[src/rtl/note_highway_vga.sv]
// Note-highway renderer for a 640x480 VGA timing: scrolling beat slots whose lane masks
// come from a writable pattern RAM, with registered outputs and per-lane strike-line hit strobes.
module note_highway_vga #(
  parameter int NUM_LANES    = 4,
  parameter int NUM_SLOTS    = 4,
  parameter int SLOT_SPACING = 160,
  parameter int NOTE_LEN     = 150,
  parameter int PAT_DEPTH    = 16,
  parameter int STRIKE_X     = 600,
  parameter int HPIXELS      = 640,
  parameter int HFP          = 16,
  parameter int HPULSE       = 96,
  parameter int HBP          = 48,
  parameter int VLINES       = 480,
  parameter int VFP          = 10,
  parameter int VPULSE       = 2,
  parameter int VBP          = 33,
  localparam int AW          = $clog2(PAT_DEPTH)
) (
  input  logic                 vgaclk,
  input  logic                 rst,
  input  logic [3:0]           speed,
  input  logic                 pause,
  input  logic                 pat_wr_en,
  input  logic [AW-1:0]        pat_wr_addr,
  input  logic [NUM_LANES-1:0] pat_wr_data,
  output logic                 hsync,
  output logic                 vsync,
  output logic [3:0]           red,
  output logic [3:0]           green,
  output logic [3:0]           blue,
  output logic                 blank,
  output logic                 frame_tick,
  output logic [NUM_LANES-1:0] hit
);

  localparam int HTOTAL = HPIXELS + HFP + HPULSE + HBP;
  localparam int VTOTAL = VLINES + VFP + VPULSE + VBP;
  localparam int XW     = $clog2(HTOTAL + NOTE_LEN + SLOT_SPACING * NUM_SLOTS + 16);
  localparam int VW     = $clog2(VTOTAL);
  localparam int LW     = (NUM_LANES > 1) ? $clog2(NUM_LANES) : 1;

  localparam logic [XW-1:0] H_LAST  = XW'(HTOTAL - 1);
  localparam logic [XW-1:0] H_ACT   = XW'(HPIXELS);
  localparam logic [XW-1:0] HS_ON   = XW'(HPIXELS + HFP);
  localparam logic [XW-1:0] HS_OFF  = XW'(HPIXELS + HFP + HPULSE);
  localparam logic [XW-1:0] SX_LO   = XW'(STRIKE_X);
  localparam logic [XW-1:0] SX_HI   = XW'(STRIKE_X + 2);
  localparam logic [XW-1:0] NLEN    = XW'(NOTE_LEN);
  localparam logic [XW-1:0] WRAP_AT = XW'(HPIXELS + NOTE_LEN - 1);
  localparam logic [VW-1:0] V_LAST  = VW'(VTOTAL - 1);
  localparam logic [VW-1:0] V_ACT   = VW'(VLINES);
  localparam logic [VW-1:0] VS_ON   = VW'(VLINES + VFP);
  localparam logic [VW-1:0] VS_OFF  = VW'(VLINES + VFP + VPULSE);
  localparam logic [VW-1:0] LANE_H  = VW'(VLINES / NUM_LANES);
  localparam logic [VW-1:0] N_LANES = VW'(NUM_LANES);

  logic [XW-1:0]        hc;
  logic [VW-1:0]        vc;
  logic [VW-1:0]        lane;
  logic                 tick_now;
  logic                 frame_upd;
  logic [XW-1:0]        pos      [NUM_SLOTS];
  logic [AW-1:0]        ptr      [NUM_SLOTS];
  logic [NUM_LANES-1:0] mask     [NUM_SLOTS];
  logic [XW-1:0]        adv      [NUM_SLOTS];
  logic [XW-1:0]        new_pos  [NUM_SLOTS];
  logic [AW-1:0]        new_ptr  [NUM_SLOTS];
  logic                 wrap     [NUM_SLOTS];
  logic [NUM_LANES-1:0] ram      [PAT_DEPTH];
  logic [NUM_LANES-1:0] hit_nxt;
  logic [11:0]          rgb_nxt;
  logic [11:0]          lane_rgb;
  logic                 found;

  assign tick_now  = (hc == '0) && (vc == VS_ON);
  assign frame_upd = tick_now && !pause;
  assign lane      = vc / LANE_H;

  always_ff @(posedge vgaclk) begin
    if (rst) begin
      hc <= '0;
      vc <= '0;
    end else if (hc == H_LAST) begin
      hc <= '0;
      vc <= (vc == V_LAST) ? '0 : vc + VW'(1);
    end else begin
      hc <= hc + XW'(1);
    end
  end

  always_comb begin
    hit_nxt = '0;
    for (int unsigned s = 0; s < NUM_SLOTS; s++) begin
      adv[s]     = pos[s] + XW'(speed);
      wrap[s]    = adv[s] >= WRAP_AT;
      new_pos[s] = wrap[s] ? '0 : adv[s];
      new_ptr[s] = ptr[s] + AW'(NUM_SLOTS);
      if (frame_upd && pos[s] < SX_LO && SX_LO <= new_pos[s])
        hit_nxt = hit_nxt | mask[s];
    end
  end

  // The wrap read below sees the RAM before any same-edge write lands (read-before-write).
  always_ff @(posedge vgaclk) begin
    if (rst) begin
      for (int unsigned s = 0; s < NUM_SLOTS; s++) begin
        pos[s]  <= XW'(s * SLOT_SPACING);
        ptr[s]  <= AW'(s % PAT_DEPTH);
        mask[s] <= '0;
      end
    end else if (frame_upd) begin
      for (int unsigned s = 0; s < NUM_SLOTS; s++) begin
        pos[s] <= new_pos[s];
        if (wrap[s]) begin
          ptr[s]  <= new_ptr[s];
          mask[s] <= ram[new_ptr[s]];
        end
      end
    end
  end

  always_ff @(posedge vgaclk) begin
    if (pat_wr_en)
      ram[pat_wr_addr] <= pat_wr_data;
  end

  always_comb begin
    case (lane[1:0])
      2'd0:    lane_rgb = 12'hFF0;
      2'd1:    lane_rgb = 12'h00F;
      2'd2:    lane_rgb = 12'h0F0;
      default: lane_rgb = 12'hF00;
    endcase
  end

  // Ascending scan with a found flag gives the lowest-index slot priority.
  always_comb begin
    rgb_nxt = '0;
    found   = 1'b0;
    if (hc < H_ACT && vc < V_ACT) begin
      if (hc >= SX_LO && hc < SX_HI) begin
        rgb_nxt = 12'h888;
      end else begin
        rgb_nxt = 12'hFFF;
        if (lane < N_LANES) begin
          for (int unsigned s = 0; s < NUM_SLOTS; s++) begin
            if (!found && hc <= pos[s] && hc + NLEN > pos[s] && mask[s][lane[LW-1:0]]) begin
              found   = 1'b1;
              rgb_nxt = lane_rgb;
            end
          end
        end
      end
    end
  end

  always_ff @(posedge vgaclk) begin
    if (rst) begin
      {red, green, blue} <= '0;
      hsync              <= 1'b1;
      vsync              <= 1'b1;
      blank              <= 1'b1;
      frame_tick         <= 1'b0;
      hit                <= '0;
    end else begin
      {red, green, blue} <= rgb_nxt;
      hsync              <= !(hc >= HS_ON && hc < HS_OFF);
      vsync              <= !(vc >= VS_ON && vc < VS_OFF);
      blank              <= !(hc < H_ACT && vc < V_ACT);
      frame_tick         <= tick_now;
      hit                <= hit_nxt;
    end
  end

endmodule

[config.mk]
export PLATFORM = asap7
export DESIGN_NAME = note_highway_vga
export DESIGN_NICKNAME = d
export VERILOG_FILES = /design/src/rtl/note_highway_vga.sv
export SDC_FILE = /design/constraint.sdc
export NUM_CORES = 1
export LEC_CHECK = 0
export ABC_AREA = 1
export BUFFER_PORTS_ARGS = -buffer_cell BUFx2_ASAP7_75t_R
export CORE_MARGIN = 0.75
export CORE_UTILIZATION = 52
export CORNER = BC
export DETAILED_ROUTE_END_ITERATION = 16
export PLACE_DENSITY_LB_ADDON = 0.05
export SKIP_LAST_GASP = 1
export SYNTH_ARGS = -nofsm -noshare
export SYNTH_HDL_FRONTEND = slang
export SYNTH_SLANG_ARGS = --single-unit
[constraint.sdc]
# times in ps, capacitances in fF
create_clock -name vgaclk -period 400 [get_ports vgaclk]
set_input_delay 0 -clock vgaclk [delete_from_list [all_inputs] [get_ports vgaclk]]
set_output_delay 0 -clock vgaclk [all_outputs]
set_load 3 [all_outputs]
Word-level counts from Yosys, hierarchy flattened
Memories as Yosys holds them, arrays and structs flattened.
Cells that the tools add are included.
{ "word_totals": {"reg_bits": 41, "mem_bits_rw": 140, "inputBits": 16, "output_inout_bits": 20, "wordCells": 188, "n_memories": 4} }
{ "memory_table": {"columns": ["name", "depth", "width", "read_ports", "rd_ports_with_merged_regs", "write_ports", "line", "text"], "rows": [
  ["ram", 16, 4, 4, 0, 1, "70", "logic [NUM_LANES-1:0] ram [PAT_DEPTH];"],
  ["pos", 4, 11, 4, 0, 4, "63", "logic [XW-1:0] pos [NUM_SLOTS];"],
  ["mask", 4, 4, 4, 0, 4, "65", "logic [NUM_LANES-1:0] mask [NUM_SLOTS];"],
  ["ptr", 4, 4, 4, 0, 4, "64", "logic [AW-1:0] ptr [NUM_SLOTS];"]
]} }
{ "classes": {"add_sub_neg": 11, "div_mod_pow": 1, "n_lt_le_gt_ge": 30, "eq_ne": 5, "n_mux": 71, "bitwise": 16, "n_reduce_logical": 37} }
{ "ops": {"columns": ["cell", "n"], "rows": [
  ["$mux W11", 8],
  ["$lt A11 B10 Y1 const B", 7],
  ["$mux W12", 6],
  ["$ge A11 B10 Y1 const B", 6],
  ["$mux W4", 12],
  ["$add A11 B4 Y11", 4],
  ["$gt A11 B11 Y1", 4],
  ["$le A10 B11 Y1 const A", 4],
  ["$le A11 B11 Y1", 4],
  ["$mux W1", 39],
  ["$pmux W12 S3", 1],
  ["$logic_and A1 B1 Y1", 25],
  ["$lt A10 B9 Y1 const B", 2],
  ["$add A4 B3 Y4 const B", 4],
  ["$or A1 B1 Y1", 12],
  ["$or A4 B4 Y4", 3],
  ["$add A11 B1 Y11 const B", 1],
  ["$add A11 B8 Y11 const B", 1],
  ["$eq A11 B10 Y1 const B", 1],
  ["$logic_not A11 Y1", 1],
  ["$add A10 B1 Y10 const B", 1],
  ["$div A10 B7 Y10 const B", 1],
  ["$eq A10 B10 Y1 const B", 1],
  ["$eq A10 B9 Y1 const B", 1],
  ["other kinds (12)", 22]
]} }

Logic depth before layout (Yosys ltp)
{ "depth": {"ltp_word": 31, "ltp_mapped": 18} }

Least setup slack after synthesis
OpenSTA, ideal clock, no wires.
{ "synth_path": {"kind": "register -> register", "from": "mem pos[3][0] (netlist bit)", "to": "reg hit[0]", "setup_ps": 14.1, "arrival_ps": 306.4, "required_ps": 385.9, "setup_slack_ps": 79.5, "path_stages_with_launch": 17, "n_path_buf": 1, "synth_period_minus_slack_ps": 320.5, "path_cell_list": "DFFHQNx1 > INVx1 > NAND2x1 > FAx1 > OAI21x1 > AOI21x1 > NAND2x1 > NOR2x1 > XOR2x2 > NAND3x1 > AOI21x1 > BUFx2 > AND4x1 > OAI21x1 > OAI21x1 > NOR2x1 > AOI21x1"} }
{ "synth_rtl": {"columns": ["element", "line", "text"], "rows": [
  ["start: declaration", "63", null],
  ["end signal: assignment", "172", "hit <= hit_nxt;"],
  ["end: declaration", "34", "output logic [NUM_LANES-1:0] hit"]
]} }

==> reports/summary.txt <==
==========================================================================
Worst path max stage delay                                           58 ps
Count of antenna-violating nets left after detailed routing              0
CTS tree                                                              done
Power per unit of standard cell area                          9470 nW/um^2
Clock period minus worst slack                                      361 ps
Sort of element at the end of the critical path                   register
Std cell rows                                                           65
Hold WS                                                            3.12 ps
Top cell type by total area after synthesis                   DFFHQNx1_ASAP7_75t_R
Syn nets                                                              1423
Remaining global-route overflow                                          0
Detailed Place HPWL                                                2590 um
Final total negative setup slack                                      0 ps
Final Cycle Share                                                    90.3%
Placeable core area                                               311 um^2
Share of total power in the clock network                            37.5%
Die area                                                          370 um^2
Most frequently used flop master after synthesis              DFFHQNx1_ASAP7_75t_R
Cell variety after synth                                                42
Buf+Inv Stages, Crit Path                                                2
# clock sinks                                                          163
Switching power total                                             0.454 mW
Startpoint types                                                  register
Async S/R FF share, synth                                               0%
Flip-flop and latch count after synthesis                              163
Fin area                                                          174 um^2
Number of buffers added to fix hold violations after cts                45
Post-layout utilization of the core                                  56.0%
Critical path fanouts, max                                              11
Clock skew                                                         4.50 ps
Area delta synth->final                                              6.55%
Maximum clock insertion buffer count                                     2
Area of placed instances                                          165 um^2
Ordered cell list for the critical path                       INVx1, NAND2x1, AOI21x1, NAND2x1, OAI21x1, NAND2x1, XOR2x2, NOR2x1, NAND2x1, NAND2x1, OAI21x1, NOR2x1, NAND3x1, OAI21x1, NOR2x1, AOI21x1, BUFx2
Tightest Pin Transition                                            76.8 ps
Total number of H-tree levels                                            4
Worst-skew pair later-pin latency                                    66 ps
Via count of the first global-routing pass                           10400
Top-level I/O count                                                     36
Net count reported at finish                                          1454
Kind of critical path                                              reg2reg
Max Transition Viols Final                                               0
First-pass iteration count of the detailed router                        4
Number of hold violations in the final report                            0
Internal Dissipation                                               1.20 mW
Sequential share of the synthesized area                             29.1%
Global-route usage over all layers                                   11.3%
CP most frequent cell                                         NAND2x1_ASAP7_75t_R
Leading cell types by total area after synthesis              DFFHQNx1_ASAP7_75t_R, NOR2x1_ASAP7_75t_R, NAND2x1_ASAP7_75t_R
Number of DRC violations after detailed routing                          0
Max Cap Viol                                                             0
Worst EP arrival                                                    422 ps
Sequential fraction of design power                                  46.2%
Master cell of the clock root buffer                          BUFx4_ASAP7_75t_R
Area of the mapped netlist                                        163 um^2
Switch share                                                         27.5%
Slew HR                                                              76.0%
Pin count of the biggest net entering global routing                    28
Routed wire length                                                 3380 um
Setup repair after global routing missed its margin                     no
Total number of vias                                                 11600
Clock transition at the registers of the reported paths              15 ps
Mean instance size in the synthesized netlist                   0.116 um^2
Initial detailed-routing violation count                               181
Horiz. Die Dim                                                     19.2 um
Final-report setup violation count                                       0
Post-detailed-route wirelength per cell                            2.14 um
Combinational group share of total power                             16.3%
Final weighted congestion in routability-driven placement            0.613
Initial standard-cell utilization of the core                        52.6%
Average vias per placed instance                                      7.34
Worst path top cell family by delay                           simple AND/OR/NAND/NOR gates
TritonCTS Buffers                                                       17
Area share of the largest cell type after synthesis                  29.1%
Hold crit path type                                                 in2reg
Timing-limited maximum frequency                                  2770 MHz
Die boundary height                                                19.2 um
Leak                                                                114 nW
Warning count from the yosys run                                         1
Diodes inserted                                                          0
Post-synthesis cell count                                             1406
IO Port Bufs                                                            35
Post-cts resize count                                                    0
Result of the run                                             finished clean
Data required time at the worst endpoint                            461 ps
Slowest cell on the critical path                             DFFHQNx1_ASAP7_75t_R
Worst voltage drop across the vdd grid                             3760 uV
Wire length of the first global-routing pass                       5250 um
# Post-CTS Setup Buffers                                                 0
Proportion of layout cells with a drive suffix above 1               21.8%
==========================================================================
sequential cells by signal (all words and copies together), names as in the netlist, 4 cells and up:
name / count
ram: 64
pos: 40
mask: 16
hc: 11
vc: 10
ptr: 8
hit: 4
through the flow:
step                total power, mW  worst slack [ps]  std cells
floorplan                      1.01              79.5       1406
global placement               1.03              57.9       1503
detailed placement             1.04              53.1       1503
CTS                            1.66              42.6       1580
global route                   1.69              25.9       1580
finish                         1.65              38.8       1580
cell type report:
cell class / instances / area (um^2)
Clock buffer: 20 / 4.32
Clock inverter: 12 / 1.95
Fill cell: 1735 / 137
Inverter: 219 / 9.75
Multi-Input combinational cell: 940 / 99.5
Sequential cell: 163 / 47.5
Tap cell: 130 / 3.79
Timing Repair Buffer: 96 / 7.29
path summary, 6_finish.rpt:
| kind | from | depth (start not counted) | endpoint | slack [ps] |
|---|---|---|---|---|
| worst min-delay path | speed[0] | 6 | pos[1][0] | 3 |
| worst max register to register | pos[1][3] | 17 | hit[0] | 39 |
| worst min register to register | mask[3][3] | 1 | mask[3][3] | 44 |
| worst max-delay path | pos[1][3] | 17 | hit[0] | 39 |
cells by family (layout without fill, tap and decap cells):
| logic type | count (synthesis) | count (layout) | share of synthesized area, % |
|---|---|---|---|
| and+or+nand+nor | 460 | 460 | 26.5 |
| AOI/OAI and AO/OA | 411 | 411 | 27.7 |
| buffers and inverters | 303 | 347 | 10.0 |
| DFF | 163 | 163 | 29.1 |
| xor gates and xnor gates | 59 | 59 | 5.79 |
| adders and majority gates | 10 | 10 | 0.847 |
synth_stat cells (7+ instances only):
cell and number:
NAND3x1_ASAP7_75t_R 21, OA211x2_ASAP7_75t_R 17, AND3x1_ASAP7_75t_R 61, INVx1_ASAP7_75t_R 211, XOR2x2_ASAP7_75t_R 42, NOR2x1_ASAP7_75t_R 169, OA21x2_ASAP7_75t_R 43, MAJx2_ASAP7_75t_R 9
AOI22x1_ASAP7_75t_R 19, AND2x2_ASAP7_75t_R 34, OAI22x1_ASAP7_75t_R 10, XNOR2x2_ASAP7_75t_R 17, OAI21x1_ASAP7_75t_R 69, OR4x1_ASAP7_75t_R 7, AO32x1_ASAP7_75t_R 47, NAND2x1_ASAP7_75t_R 123
BUFx2_ASAP7_75t_R 72, AND4x1_ASAP7_75t_R 7, AO22x1_ASAP7_75t_R 9, AO21x1_ASAP7_75t_R 122, AOI21x1_ASAP7_75t_R 60, NOR3x1_ASAP7_75t_R 8, DFFHQNx1_ASAP7_75t_R 163, AO221x1_ASAP7_75t_R 9
layer usage:
metal / GRT usage (%) / wire, um
M2: 28.9 / 1470
M3: 21.9 / 1590
M4: 2.45 / 276
M5: 1.74 / 42
M6: 0 / 0
M7: 0 / 0
tightest hold or removal path: cells and delay by family:
| kind | cells | cell delay (ps) |
|---|---|---|
| buf+inv | 3 | 42 |
| compound gates | 1 | 15 |
| simple gates | 2 | 23 |
power by group through the flow:
stage / logic (mW) / registers (mW) / clock network [mW]
after floorplan: 0.231 / 0.777 / 0
after global placement: 0.253 / 0.782 / 0
after detailed placement: 0.254 / 0.782 / 0
after CTS: 0.270 / 0.763 / 0.625
after global routing: 0.284 / 0.766 / 0.643
final: 0.270 / 0.762 / 0.618
layout by cell type (no fill, tap or decap), types with 17 or more instances in the layout:
| master | netlist | layout |
|---|---|---|
| BUFx2_ASAP7_75t_R | 72 | 81 |
| DFFHQNx1_ASAP7_75t_R | 163 | 163 |
| OAI21x1_ASAP7_75t_R | 69 | 69 |
| AND2x2_ASAP7_75t_R | 34 | 34 |
| NAND3x1_ASAP7_75t_R | 21 | 21 |
| AOI21x1_ASAP7_75t_R | 60 | 60 |
| NAND2x1_ASAP7_75t_R | 123 | 123 |
| XOR2x2_ASAP7_75t_R | 42 | 42 |
| AND3x1_ASAP7_75t_R | 61 | 61 |
| INVx1_ASAP7_75t_R | 211 | 211 |
| AO21x1_ASAP7_75t_R | 122 | 122 |
| NOR2x1_ASAP7_75t_R | 169 | 169 |
| OA21x2_ASAP7_75t_R | 43 | 43 |
| OA211x2_ASAP7_75t_R | 17 | 17 |
| XNOR2x2_ASAP7_75t_R | 17 | 17 |
| AO32x1_ASAP7_75t_R | 47 | 47 |
| AOI22x1_ASAP7_75t_R | 19 | 19 |
Power figures use the tool's default switching activity.
